--- config.mk ---
export PLATFORM = asap7
export DESIGN_NAME = io_terminal
export DESIGN_NICKNAME = d
export VERILOG_FILES = /design/src/rtl/io_terminal.sv
export SDC_FILE = /design/constraint.sdc
export NUM_CORES = 1
export LEC_CHECK = 0
export BUFFER_PORTS_ARGS = -buffer_cell BUFx2_ASAP7_75t_R
export CAP_MARGIN = 20
export CORE_MARGIN = 1
export CORE_UTILIZATION = 45
export CORNER = BC
export DETAILED_ROUTE_END_ITERATION = 6
export GPL_TIMING_DRIVEN = 0
export MAX_ROUTING_LAYER = M5
export PLACE_DENSITY = 0.72
export RECOVER_POWER = 50
export SYNTH_ARGS = -nofsm -noshare
export SYNTH_HDL_FRONTEND = slang
export SYNTH_SLANG_ARGS = --single-unit
--- constraint.sdc ---
# times in ps, capacitances in fF
create_clock -name clk -period 445 [get_ports clk]
set_clock_uncertainty 20 [all_clocks]
set_input_delay 0 -clock clk [delete_from_list [all_inputs] [get_ports clk]]
set_output_delay 0 -clock clk [all_outputs]
set_load 2 [all_outputs]
--- src/rtl/io_terminal.sv ---
// Peripheral-side I/O terminal: a host-to-CPU FIFO feeding INPR/FGI and a CPU-to-host
// FIFO fed by OUTR/FGO, with sticky underrun/overrun error flags.
module io_terminal #(
  parameter int DATA_WIDTH = 16,
  parameter int FIFO_DEPTH = 4
) (
  input  logic                  clk,
  input  logic                  reset,
  input  logic [DATA_WIDTH-1:0] in_data,
  input  logic                  in_valid,
  output logic                  in_ready,
  output logic [DATA_WIDTH-1:0] INPR_Register,
  output logic                  FGI,
  input  logic                  inp_ack,
  input  logic [DATA_WIDTH-1:0] OUTR_Register,
  input  logic                  out_strobe,
  output logic                  FGO,
  output logic [DATA_WIDTH-1:0] out_data,
  output logic                  out_valid,
  input  logic                  out_ready,
  output logic                  inp_underrun,
  output logic                  out_overrun,
  input  logic                  err_clear
);
  localparam int PW = $clog2(FIFO_DEPTH);
  localparam int CW = PW + 1;
  localparam logic [CW-1:0] FULL = CW'(FIFO_DEPTH);

  logic [DATA_WIDTH-1:0] imem_q [FIFO_DEPTH];
  logic [DATA_WIDTH-1:0] imem_d [FIFO_DEPTH];
  logic [DATA_WIDTH-1:0] omem_q [FIFO_DEPTH];
  logic [DATA_WIDTH-1:0] omem_d [FIFO_DEPTH];
  logic [PW-1:0] iwr_q, iwr_d, ird_q, ird_d;
  logic [PW-1:0] owr_q, owr_d, ord_q, ord_d;
  logic [CW-1:0] icnt_q, icnt_d, ocnt_q, ocnt_d;
  logic          inp_underrun_q, inp_underrun_d;
  logic          out_overrun_q, out_overrun_d;
  logic          push_i, pop_i, push_o, pop_o;

  // Every output is a function of registered state only.
  assign in_ready      = (icnt_q != FULL);
  assign FGI           = (icnt_q != '0);
  assign INPR_Register = FGI ? imem_q[ird_q] : '0;
  assign FGO           = (ocnt_q != FULL);
  assign out_valid     = (ocnt_q != '0);
  assign out_data      = out_valid ? omem_q[ord_q] : '0;
  assign inp_underrun  = inp_underrun_q;
  assign out_overrun   = out_overrun_q;

  assign push_i = in_valid && in_ready;
  assign pop_i  = inp_ack && FGI;
  assign push_o = out_strobe && FGO;
  assign pop_o  = out_valid && out_ready;

  always_comb begin
    imem_d = imem_q;
    iwr_d  = iwr_q;
    ird_d  = ird_q;
    icnt_d = icnt_q;
    if (push_i) begin
      imem_d[iwr_q] = in_data;
      iwr_d         = iwr_q + 1'b1;
    end
    if (pop_i) ird_d = ird_q + 1'b1;
    if (push_i && !pop_i) icnt_d = icnt_q + CW'(1);
    else if (!push_i && pop_i) icnt_d = icnt_q - CW'(1);
  end

  always_comb begin
    omem_d = omem_q;
    owr_d  = owr_q;
    ord_d  = ord_q;
    ocnt_d = ocnt_q;
    if (push_o) begin
      omem_d[owr_q] = OUTR_Register;
      owr_d         = owr_q + 1'b1;
    end
    if (pop_o) ord_d = ord_q + 1'b1;
    if (push_o && !pop_o) ocnt_d = ocnt_q + CW'(1);
    else if (!push_o && pop_o) ocnt_d = ocnt_q - CW'(1);
  end

  // A new error event outranks err_clear in the same cycle.
  always_comb begin
    inp_underrun_d = inp_underrun_q;
    out_overrun_d  = out_overrun_q;
    if (err_clear) begin
      inp_underrun_d = 1'b0;
      out_overrun_d  = 1'b0;
    end
    if (inp_ack && !FGI)   inp_underrun_d = 1'b1;
    if (out_strobe && !FGO) out_overrun_d = 1'b1;
  end

  always_ff @(posedge clk) begin
    if (reset) begin
      iwr_q          <= '0;
      ird_q          <= '0;
      icnt_q         <= '0;
      owr_q          <= '0;
      ord_q          <= '0;
      ocnt_q         <= '0;
      inp_underrun_q <= 1'b0;
      out_overrun_q  <= 1'b0;
    end else begin
      iwr_q          <= iwr_d;
      ird_q          <= ird_d;
      icnt_q         <= icnt_d;
      owr_q          <= owr_d;
      ord_q          <= ord_d;
      ocnt_q         <= ocnt_d;
      inp_underrun_q <= inp_underrun_d;
      out_overrun_q  <= out_overrun_d;
    end
  end

  // Storage is not reset; zero counts hide stale entries from the outputs.
  always_ff @(posedge clk) begin
    imem_q <= imem_d;
    omem_q <= omem_d;
  end

endmodule

Yosys cells after proc, flatten, opt, wreduce, memory -nomap -nowiden
Cells that the tools add are included.
- add/subtract/negate cells: 8
- $lt $le $gt $ge: 6
- equality and inequality tests: 2
- muxes and demuxes: 21
- bitwise operators: 4
- reduce and logical (&&, ||, !) cells: 24
- operator list (cell ; count):
    $bwmux 64 ; 2
    $mux 16 ; 8
    $bmux 16 s2 ; 2
    $demux 16 s2 ; 2
    $ge 3x3->1 const B ; 4
    $logic_and 1x1->1 ; 12
    $mux 3 ; 4
    $not 2->3 ; 4
    $add 2x1->2 const B ; 4
    $reduce_bool 2->1 ; 4
    $add 3x1->3 const B ; 2
    $logic_not 1->1 ; 6
    $lt 3x1->1 const B ; 2
    $ne 3x3->1 const B ; 2
    $reduce_bool 3->1 ; 2
    $sub 3x1->3 const B ; 2
    $mux 1 ; 3
- register bits: 144
- input port bits: 39
- output and inout bits: 38

Longest topological paths before layout
Gate-level depths: netlist of the first run.
- depth in word-level cells: 6
- mapped depth: 7
- gate-level depth less buffers: 4

Worst setup path before layout of the first run
OpenSTA, ideal clock, no wires.
- kind: register -> register
- start point: register ocnt_q[0]
- end point: register omem_q[4] in the netlist's numbering
- setup time: 15.1 ps
- arrival time: 160.6 ps
- required time: 409.9 ps
- slack: 249.3 ps
- stages on the path, launching flop included: 7
- buffers on the path: 2
- cell sequence: DFFHQNx1 INVx3 OA31x2 BUFx12f BUFx12f AND3x1 AO21x2
- word-level cells in the longest chain between the ends: 2
- ends and longest elaborated chain (item ; RTL line ; source):
    start, declared ; 35 ; logic [CW-1:0] icnt_q, icnt_d, ocnt_q, ocnt_d;
    start signal, assigned ; 111 ; ocnt_q <= ocnt_d;
    $ne 3x3->1 ; 44 ; assign FGO = (ocnt_q != FULL);
    $logic_and 1x1->1 ; 52 ; assign push_o = out_strobe && FGO;
    end signal, assigned ; 120 ; omem_q <= omem_d;
    end, declared ; 31 ; logic [DATA_WIDTH-1:0] omem_q [FIFO_DEPTH];
No other way between the ends.
A chain may end at the register's enable or synchronous reset.

Final worst setup path of the first run
- start point: register icnt_q[2]
- end point: output INPR_Register[7]
- word-level cells in the longest chain between the ends: 2
- ends and longest elaborated chain (item ; RTL line ; source):
    start, declared ; 35 ;
    start signal, assigned ; 108 ; icnt_q <= icnt_d;
    $reduce_bool 3->1 ; 42 ; assign FGI = (icnt_q != '0);
    $mux 16 ; 43 ; assign INPR_Register = FGI ? imem_q[ird_q] : '0;
    end, declared ; 12 ; output logic [DATA_WIDTH-1:0] INPR_Register,
No other way between the ends.

==> metrics.md, run 1 <==
| Metric | Value |
|---|---|
| Final HPWL from detailed placement | `~1.5 mm` |
| Mapped Nets | `about 850` |
| Placed Area | `110 µm²` |
| FF-to-FF Start | `ocnt_q[1]$_SDFFE_PP0P_` |
| Slew @ Worst Pin | `72.8 ps` |
| Crit-path leading delay family | `buffers and inverters` |
| Vias per inst | `6.47` |
| Cells after Synth | `815` |
| Nets | `around 1200` |
| RSZ-0062 raised after global routing | `no` |
| Crit. Startpoint | `icnt_q[2]$_SDFFE_PP0P_` |
| Slew Viols, Final | `0` |
| Via count | `8507` |
| Tot GR Track Use | `12.7%` |
| CTS H-tree lvls | `4` |
| Proportion of layout cells with a drive suffix above 1 | `53.2%` |
| Post_cts resized | `0` |
| Die W | `17.0 µm` |
| Status | `finished clean` |
| Most common cell after layout, fill and taps aside | `BUFx2` |
| Port bufs | `between 70 and 80` |
| Critical Path AT | `~240 ps` |
| Fill cells | `around 1100` |
| Die area | `approximately 290 µm²` |
| Grt ovf | `0` |
| Hold slack | `2.33 ps` |
| Hold WC Path Type | `primary input to flop` |
| Most frequent cells in the layout | `BUFx2, DFFHQNx1, INVx1` |
| Fin. Hold Viols | `0` |
| Synthesized area | `102 µm²` |
| Worst slack, placed | `roughly 230 ps` |
| Final worst path period share | `58.4%` |
| CP most frequent cell | `BUFx2` |
| Io pins | `77` |
| DR DRC count | `0` |
| Clock Tree Buf Depth | `2` |
| Tmin final | `260 ps` |
| Area delta synth->final | `34.2%` |
| Antenna cell count | `0` |
| Critical Path RT | `425 ps` |
| Post-synthesis sequential area ratio | `41.2%` |
| Power Density | `13900 nW/µm²` |
| Initial core utilization | `45.7%` |
| Critical path depth | `6` |
| VDD IR-drop max | `5.21 mV` |
| P_leak | `86.7 nW` |
| Rel. slew slack | `77.2%` |
| Die Y | `17.0 µm` |
| Crit end category | `output port` |
| Core Box Area | `223 µm²` |
| Top cells by area, synth | `DFFHQNx1, AND3x1, OA211x2` |
| Hold path startpoint | `OUTR_Register[15]` |
| First-pass GRT wire length | `3.66 mm` |
| Share of the synthesized area in the top cell type | `41.2%` |
| Syn. warnings | `1` |
| Post-route setup TNS | `0 ps` |
| Reg clk slew, reported paths | `approximately 12 ps` |
| MaxCap Viol Count | `0` |
| Hold_buf cts | `208` |
| Leading area contributor after synthesis | `DFFHQNx1` |
| Worst hold path depth | `8` |
| Post-CTS setup repair buffer count | `0` |
| WP buf/inv | `4` |
| Fin worst setup slack | `between 150 and 200 ps` |
| Crit Path Max Fanout | `10` |
| Startpoint types | `flop` |
| Wire per inst | `between 1.5 and 2 µm` |
| Distinct cells, synth | `30` |
| Largest net degree at the start of global routing | `17` |
| Max incr delay on CP | `40 ps` |
| R2r worst-path depth | `7` |
| First-pass DRT Iterations | `4` |
| Maximum clock rate | `3850 MHz` |
| Clk sink count | `between 100 and 150` |
| CP cell instances | `BUFx2, NAND3x1, BUFx2, BUFx2, OA21x2, BUFx2` |
| Drt total wl | `2.37 mm` |
| TritonCTS clock tree | `done` |
| Slowest CP cell | `DFFHQNx1` |
| Placer Congestion | `between 0.6 and 0.7` |
| ANT nets after route | `0` |
| Insertion delay to the later sink of the worst-skew pair | `61 ps` |
| Design Area, Final | `between 100 and 150 µm²` |
| Num rows | `55` |
| Yosys reg bits | `around 140` |
| CTS buffer count | `17` |
| Synthesized area per cell | `0.125 µm²` |
| CTS root buf | `BUFx4` |
| Vias in the first global route | `7794` |
| Final setup fails | `0` |
| Violation count after the first detailed-route iteration | `231` |
| Kind of critical path | `flop to output port` |
final timing paths:
check / end / slack (ps)
setup / recovery: INPR_Register[7] / 185
setup reg to reg: omem_q[49]$_DFFE_PP_ / 201
hold / removal: omem_q[63]$_DFFE_PP_ / 2
hold reg to reg: omem_q[0]$_DFFE_PP_ / 25
synthesized netlist by cell type (all sizes together):
cell type / number
DFFHQN: 144
AO21: 132
INV: 115
AND3: 103
NAND2: 74
OA211: 71
BUF: 61
NOR2: 39
OA21: 37
AND2: 11
OR3: 6
AOI21: 4
XNOR2: 4
OR2: 3
AO32: 2
NAND3: 2
NOR3: 2
AOI211: 1
AOI22: 1
OA31: 1
OA33: 1
OAI22: 1
routing by layer:
layer / up-vias / track usage (%) / routed length, µm
M1: 3478 / - / -
M4: 60 / 2.34 / 198
M7: - / - / 0
M2: 4517 / 21.6 / 902
M6: 0 / - / 0
M5: 0 / 2.04 / 51
M3: 452 / 21.2 / 1220
kinds of logic (layout without fill, tap and decap cells):
family / after synthesis / count (layout) / share of synthesized area [%]
xor+xnor: 4 / 4 / 0.629
compound gates: 251 / 251 / 25.5
flops: 144 / 144 / 41.2
simple gates: 240 / 240 / 21.1
buf+inv: 176 / 565 / 11.5
worst register-to-register path, delay by kind of cell (launching register included):
| family | cells | stage delay [ps] |
|---|---|---|
| AOI/OAI and AO/OA | 2 | 47 |
| buffers and inverters | 4 | 94 |
| DFF | 1 | 50 |
| and+or+nand+nor | 1 | 26 |
area by class of cell:
class | count | area (µm²) | area share [%]
Tap cell | 110 | 3.21 | 2.35
Inverter | 115 | 5.07 | 3.71
Clock inverter | 8 | 1.28 | 0.938
Buffer | 61 | 5.50 | 4.02
Sequential cell | 144 | 42.0 | 30.7
Multi-Input combinational cell | 495 | 48.0 | 35.1
Timing Repair Buffer | 357 | 26.0 | 19.0
Clock buffer | 24 | 5.66 | 4.14
registers in the layout, indices dropped and copies added, names as in the netlist:
register,cells
imem_q,64
icnt_q,3
out_overrun,1
omem_q,64
iwr_q,2
ocnt_q,3
ord_q,2
owr_q,2
ird_q,2
inp_underrun,1
where the power goes:
part,internal [W],total [W],switching (W)
clock network,0.000379,0.000604,0.000225
registers,0.000710,0.000780,0.0000693
logic,0.000298,0.000515,0.000217
metrics by stage:
stage	power [W]	instances	utilization [%]
floorplan	0.00115	815	-
global placement	0.00121	998	49.5
detailed placement	0.00122	998	49.5
CTS	0.00188	1238	59.5
global route	0.00194	1314	61.3
finish	0.00190	1314	61.3
Note: power is estimated with default switching activity, not from simulation.
==> inputs of run 2 (changes only) <==
==> constraint.sdc (replaced) <==
# times in ps, capacitances in fF
create_clock -name clk -period 250 [get_ports clk]
set_clock_uncertainty 20 [all_clocks]
set_input_delay 0 -clock clk [delete_from_list [all_inputs] [get_ports clk]]
set_output_delay 0 -clock clk [all_outputs]
set_load 2 [all_outputs]
==> run 2 against run 1 <==
  * Sequential cell count stayed put
  * Clock power is 79% higher
  * Core utilization is 0.41 points higher
  * Cell area is 0.67% higher
  * Wire length is 0.59% higher
  * First-iteration DRC count is 10% higher
  * Clock-buffer cell count stayed put
  * Critical endpoint is now out_data[10]
  * Largest cell class unchanged
  * Highest routed layer unchanged
==> metrics.md, run 2 (synthesis results as in run 1) <==
| Metric | Value |
|---|---|
| CTS root buf | `BUFx4` |
| Antenna cell count | `0 (unchanged)` |
| Placed cell count | `998 (unchanged)` |
| Most frequent cells in the layout | `BUFx2, DFFHQNx1, INVx1` |
| Die W | `17.0 µm (unchanged)` |
| Length of routed M4 wiring | `191 µm (-3.5%)` |
| Crit Path Max Fanout | `10 (unchanged)` |
| CTS buffer count | `17 (unchanged)` |
| CTS H-tree lvls | `4 (unchanged)` |
| CP cell instances | `INVx2, BUFx2, OA211x2, OA21x2, BUFx2` |
| DR DRC count | `0 (unchanged)` |
| Fin. Hold Viols | `0 (unchanged)` |
| Power Density | `24600 nW/µm² (+77%)` |
| Rel. slew slack | `83.3% (+6.1 points)` |
| Crit-path leading delay family | `buffers and inverters` |
| Tmin final | `244 ps` |
| Clock Tree Buf Depth | `2 (unchanged)` |
| Slew Viols, Final | `0 (unchanged)` |
| Critical Path RT | `230 ps (-195 ps)` |
| Insertion delay to the later sink of the worst-skew pair | `62 ps (about the same)` |
| Maximum clock rate | `4100 MHz` |
| Vias in the first global route | `7795 (+0.013%)` |
| Hold WC Path Type | `primary input to flop` |
| M3 Wirelength | `1.23 mm (+0.49%)` |
| Clk sink count | `144 (unchanged)` |
| Wl on M2 | `916 µm (+1.6%)` |
| RSZ-0062 raised after global routing | `no` |
| Largest net degree at the start of global routing | `17 (unchanged)` |
| MaxCap Viol Count | `0 (unchanged)` |
| Area delta synth->final | `35.1%` |
| Slowest CP cell | `DFFHQNx2` |
| Largest regs | `imem_q: 64 flops, omem_q: 64 flops` |
| Placer Congestion | `0.613 (unchanged)` |
| Nets | `1230 (unchanged)` |
| First-pass DRT Iterations | `4 (unchanged)` |
| Crit end category | `output port` |
| Final HPWL from detailed placement | `1.46 mm (unchanged)` |
| Die Y | `17.0 µm (unchanged)` |
| Reg clk slew, reported paths | `13 ps (about the same)` |
| Port bufs | `73 (unchanged)` |
| WP buf/inv | `3 (-1)` |
| Max incr delay on CP | `55 ps (+15 ps)` |
| Wire per inst | `1.82 µm (+0.59%)` |
| Startpoint types | `flop` |
| Via count | `8560 (+0.62%)` |
| P_leak | `88.2 nW (+1.7%)` |
| Critical Path AT | `224 ps (-16 ps)` |
| CP most frequent cell | `BUFx2` |
| Tot GR Track Use | `12.7% (-0.019 points)` |
| Status | `finished clean` |
| Die area | `291 µm² (unchanged)` |
| TritonCTS clock tree | `done` |
| Violation count after the first detailed-route iteration | `255 (+10%)` |
| Grt ovf | `0 (unchanged)` |
| Core Box Area | `223 µm² (unchanged)` |
| Drt total wl | `2.39 mm (+0.59%)` |
| Kind of critical path | `flop to output port` |
| Initial core utilization | `45.7% (unchanged)` |
| Post-route setup TNS | `0 ps (unchanged)` |
| First-pass GRT wire length | `3.65 mm (-0.11%)` |
| Slew @ Worst Pin | `53.4 ps (-19.4 ps)` |
| Vias per inst | `6.51 (+0.62%)` |
| Final setup fails | `0 (unchanged)` |
| Proportion of layout cells with a drive suffix above 1 | `53.7% (+0.42 points)` |
| Io pins | `77 (unchanged)` |
| ANT nets after route | `0 (unchanged)` |
| Num rows | `55 (unchanged)` |
| Most common cell after layout, fill and taps aside | `BUFx2` |
| VDD IR-drop max | `9.27 mV (+78%)` |
| Final worst path period share | `97.6%` |
| Finished Layout Cells | `1314 (unchanged)` |
## run 2: path summary, 6_finish.rpt
kind,end,cells past startpoint,slack (ps),startpoint
worst max register to register,imem_q[39]$_DFFE_PP_,7,12,icnt_q[0]$_SDFFE_PP0P_
worst min-delay path,imem_q[18]$_DFFE_PP_,8,1,in_data[2]
worst min register to register,omem_q[0]$_DFFE_PP_,2,25,omem_q[0]$_DFFE_PP_
worst max-delay path,out_data[10],5,6,ord_q[1]$_SDFFE_PP0P_
## run 2: where the power goes
group          switching (W)  leakage, nW  internal, W
sequential          0.000124         22.7      0.00126
clock               0.000401         6.23     0.000675
combinational       0.000387         59.3     0.000536
total               0.000912         88.2      0.00248
## run 2: metrics by stage
| stage | setup slack (ps) | total power (W) | util (%) | hold slack, ps | cell area [µm²] |
|---|---|---|---|---|---|
| global placement | 34.9 | 0.00216 | 49.5 | -1.15 | 110 |
| detailed placement | 35.1 | 0.00217 | 49.5 | -0.797 | 110 |
| finish | 5.89 | 0.00339 | 61.7 | 1.32 | 138 |
| global route | 0.233 | 0.00347 | 61.7 | 0.178 | 138 |
| CTS | 0.122 | 0.00335 | 59.6 | -58.9 | 133 |
| floorplan | 54.3 | 0.00205 | - | -16.4 | 102 |
## run 2: area by class of cell
type	count	area (µm²)
buffer	61	6.23
inverter	115	5.09
timing repair buffer	357	26.0
fill	1091	85.3
clock buffer	24	5.66
clock inverter	8	1.28
multi-input combinational	495	48.1
sequential	144	42.0
tap	110	3.21
## run 2: worst register-to-register path, delay by kind of cell (launching register included)
kind / cells / stage delay [ps]
buffers and inverters: 3 / 78
AOI/OAI and AO/OA: 2 / 49
and+or+nand+nor: 2 / 48
DFF: 1 / 36
## run 2: repair_timing
action                                  CTS  global route
hold buffers                            208            76
endpoints found under the hold margin   144            62
setup buffers                             0             0
endpoints found under the setup margin   26            29
gates resized for setup                  10            14
pin swaps                                 0             0
## run 2: routing by layer
layer	vias up	GRT usage [%]	share of wire [%]
M5	0	2.03	2.2
M6	0	-	0
M1	3477	-	-
M3	465	21.2	51
M2	4556	21.5	38
M4	62	2.27	8.0
M7	-	-	0
==> inputs of run 3 (changes only) <==
==> config.mk (replaced) <==
export PLATFORM = asap7
export DESIGN_NAME = io_terminal
export DESIGN_NICKNAME = d
export VERILOG_FILES = /design/src/rtl/io_terminal.sv
export SDC_FILE = /design/constraint.sdc
export NUM_CORES = 1
export LEC_CHECK = 0
export BUFFER_PORTS_ARGS = -buffer_cell BUFx3_ASAP7_75t_R
export CAP_MARGIN = 20
export CORE_MARGIN = 1
export CORE_UTILIZATION = 28
export CORNER = BC
export DETAILED_ROUTE_END_ITERATION = 6
export GPL_TIMING_DRIVEN = 0
export MAX_ROUTING_LAYER = M5
export PLACE_DENSITY = 0.53
export RECOVER_POWER = 50
export SYNTH_ARGS = -nofsm -noshare
export SYNTH_HDL_FRONTEND = slang
export SYNTH_SLANG_ARGS = --single-unit
==> constraint.sdc (replaced) <==
# times in ps, capacitances in fF
create_clock -name clk -period 260 [get_ports clk]
set_clock_uncertainty 20 [all_clocks]
set_input_delay 0 -clock clk [delete_from_list [all_inputs] [get_ports clk]]
set_output_delay 0 -clock clk [all_outputs]
set_load 2 [all_outputs]
==> run 3 against run 2 <==
  * Clock power is 15% lower
  * Worst hold slack worse by 0.11 ps
  * Clock-buffer cell count decreased by 4
  * Critical path type unchanged
  * Global-route usage decreased by 3.5 points
  * Sequential share of layout area shrank 0.46 points
  * Cell area grew 1.5%
  * Core utilization shrank 23 points
  * Final cell count rose by 3.6%
  * Largest cell class unchanged
  * Power decreased by 6.8%
==> metrics.md, run 3 (synthesis results as in run 1) <==
| Metric | Value |
|---|---|
| Status | `finished clean` |
| CP cell instances | `BUFx2, INVx2, BUFx4f, NAND2x1, OA211x2, OA21x2, BUFx3` |
| Initial core utilization | `28.4% (-17 points)` |
| Die W | `21.1 µm (+24%)` |
| Nets | `1248 (+1.5%)` |
| Max incr delay on CP | `34 ps (-21 ps)` |
| Port bufs | `73 (unchanged)` |
| Hold slack | `1.20 ps (-0.114 ps)` |
| Crit end category | `output port` |
| Die Y | `21.1 µm (+24%)` |
| Slew @ Worst Pin | `59.2 ps (+5.81 ps)` |
| Largest net degree at the start of global routing | `17 (unchanged)` |
| Finished Layout Cells | `1361 (+3.6%)` |
| Slowest CP cell | `DFFHQNx1` |
| CTS root buf | `BUFx4` |
| Antenna cell count | `0 (unchanged)` |
| Final worst path period share | `between 90% and 100%` |
| Tmin final | `251 ps` |
| Core Box Area | `359 µm² (+61%)` |
| Area delta synth->final | `37.1%` |
| CTS buffer count | `17 (unchanged)` |
| Placer Congestion | `0.561 (-8.5%)` |
| Clk sink count | `144 (unchanged)` |
| Violation count after the first detailed-route iteration | `166 (-35%)` |
| VDD IR-drop max | `4.90 mV (-47%)` |
| Vias per inst | `6.17 (-5.3%)` |
| Most frequent cells in the layout | `BUFx2, DFFHQNx1, INVx1` |
| Wire per inst | `1.91 µm (+5.1%)` |
| Fin. Hold Viols | `0 (unchanged)` |
| Via count | `8395 (-1.9%)` |
| CTS H-tree lvls | `4 (unchanged)` |
| Vias in the first global route | `7614 (-2.3%)` |
| Insertion delay to the later sink of the worst-skew pair | `64 ps (about the same)` |
| Num rows | `70 (+27%)` |
| Crit Path Max Fanout | `10 (unchanged)` |
| Grt ovf | `0 (unchanged)` |
| MaxCap Viol Count | `0 (unchanged)` |
| RSZ-0062 raised after global routing | `no` |
| Power Density | `22600 nW/µm² (-8.2%)` |
| Kind of critical path | `flop to output port` |
| Length of routed M4 wiring | `147 µm (-23%)` |
| Hold WC Path Type | `primary input to flop` |
| ANT nets after route | `0 (unchanged)` |
| Slew Viols, Final | `0 (unchanged)` |
| P_leak | `89.4 nW (+1.4%)` |
| Pwr Total | `0.00316 W (-6.8%)` |
| Reg clk slew, reported paths | `12 ps (about the same)` |
| FF+latch area | `42.0 µm² (about the same)` |
| Wl on M2 | `1.11 mm (+21%)` |
| Post-route setup TNS | `0 ps (unchanged)` |
| Placed cell count | `1028 (+3.0%)` |
| Critical Path AT | `231 ps (+6 ps)` |
| Tot GR Track Use | `9.17% (-3.5 points)` |
| Largest regs | `imem_q: 64 flops, omem_q: 64 flops` |
| Crit-path leading delay family | `buffers and inverters` |
| M3 Wirelength | `1.29 mm (+4.8%)` |
| Rel. slew slack | `81.5% (-1.8 points)` |
| Final setup fails | `0 (unchanged)` |
| First-pass DRT Iterations | `3 (-1)` |
| DR DRC count | `0 (unchanged)` |
| Die area | `444 µm² (+53%)` |
| First-pass GRT wire length | `3.88 mm (+6.2%)` |
| Most common cell after layout, fill and taps aside | `BUFx2` |
| Startpoint types | `flop` |
| Drt total wl | `2.60 mm (+8.9%)` |
| Final HPWL from detailed placement | `1.63 mm (+12%)` |
| Clock Tree Buf Depth | `2 (unchanged)` |
| TritonCTS clock tree | `done` |
| Proportion of layout cells with a drive suffix above 1 | `54.3% (+0.65 points)` |
| Multi-input gate area | `48.1 µm² (unchanged)` |
| Critical Path RT | `240 ps (+10 ps)` |
| Io pins | `77 (unchanged)` |
| Fill cells | `1869 (+71%)` |
| WP buf/inv | `4 (+1)` |
| Maximum clock rate | `3990 MHz` |
## run 3: changes by cell type in the layout (fill, tap and decap cells not counted), moves of 2 or more
cell,before,now
BUFx2,391,342
BUFx24,4,2
BUFx3,12,82
BUFx4f,5,2
INVx3,2,4
## run 3: repair_timing
| action | 4_1_cts | 5_1_grt |
|---|---|---|
| resized for setup | 4 | 8 |
| endpoints found under the hold margin | 144 | 120 |
| pin swaps | 0 | 0 |
| setup endpoints to repair | 16 | 24 |
| gates cloned | 0 | 0 |
| setup buffers | 0 | 0 |
| hold buffers | 213 | 89 |
## run 3: through the flow
stage / util [%] / setup WS [ps] / area, µm²
floorplan: - / 64.3 / 102
global placement: 31.3 / 40.9 / 112
detailed placement: 31.3 / 43.7 / 112
CTS: 37.3 / 0.525 / 134
global route: 38.9 / 0.0870 / 140
finish: 38.9 / 9.47 / 140
## run 3: tightest hold or removal path: cells and delay by family
family	cells	cell delay, ps
and+or+nand+nor	1	12
buffers and inverters	6	72
AOI/OAI and AO/OA	1	12
## run 3: metal layers
metal  up-vias  track usage [%]  share of wire [%]
M3         284             14.3                 49
M1        3512                -                  -
M5           0             1.53                2.1
M4          52             1.87                5.7
M2        4547             16.4                 43
M7           -                -                  0
M6           0                -                  0
## run 3: path summary, 6_finish.rpt
check                         start                   end  slack [ps]  cells after the start
max           ird_q[0]$_SDFFE_PP0P_      INPR_Register[9]           9                      7
min                      in_data[3]  imem_q[19]$_DFFE_PP_           1                      8
max reg2reg  icnt_q[0]$_SDFFE_PP0P_  imem_q[40]$_DFFE_PP_          18                      7
min reg2reg     omem_q[2]$_DFFE_PP_   omem_q[2]$_DFFE_PP_          25                      2
## run 3: final cells by class
type	count	area share, %
clock inverter	11	1.10
inverter	115	3.65
sequential	144	30.1
tap	140	2.92
multi-input combinational	495	34.4
clock buffer	20	3.20
timing repair buffer	375	20.3
buffer	61	4.31
## run 3: where the power goes
part	internal (W)	switching, W
Sequential	0.00122	0.000117
Combinational	0.000531	0.000372
Clock	0.000525	0.000397
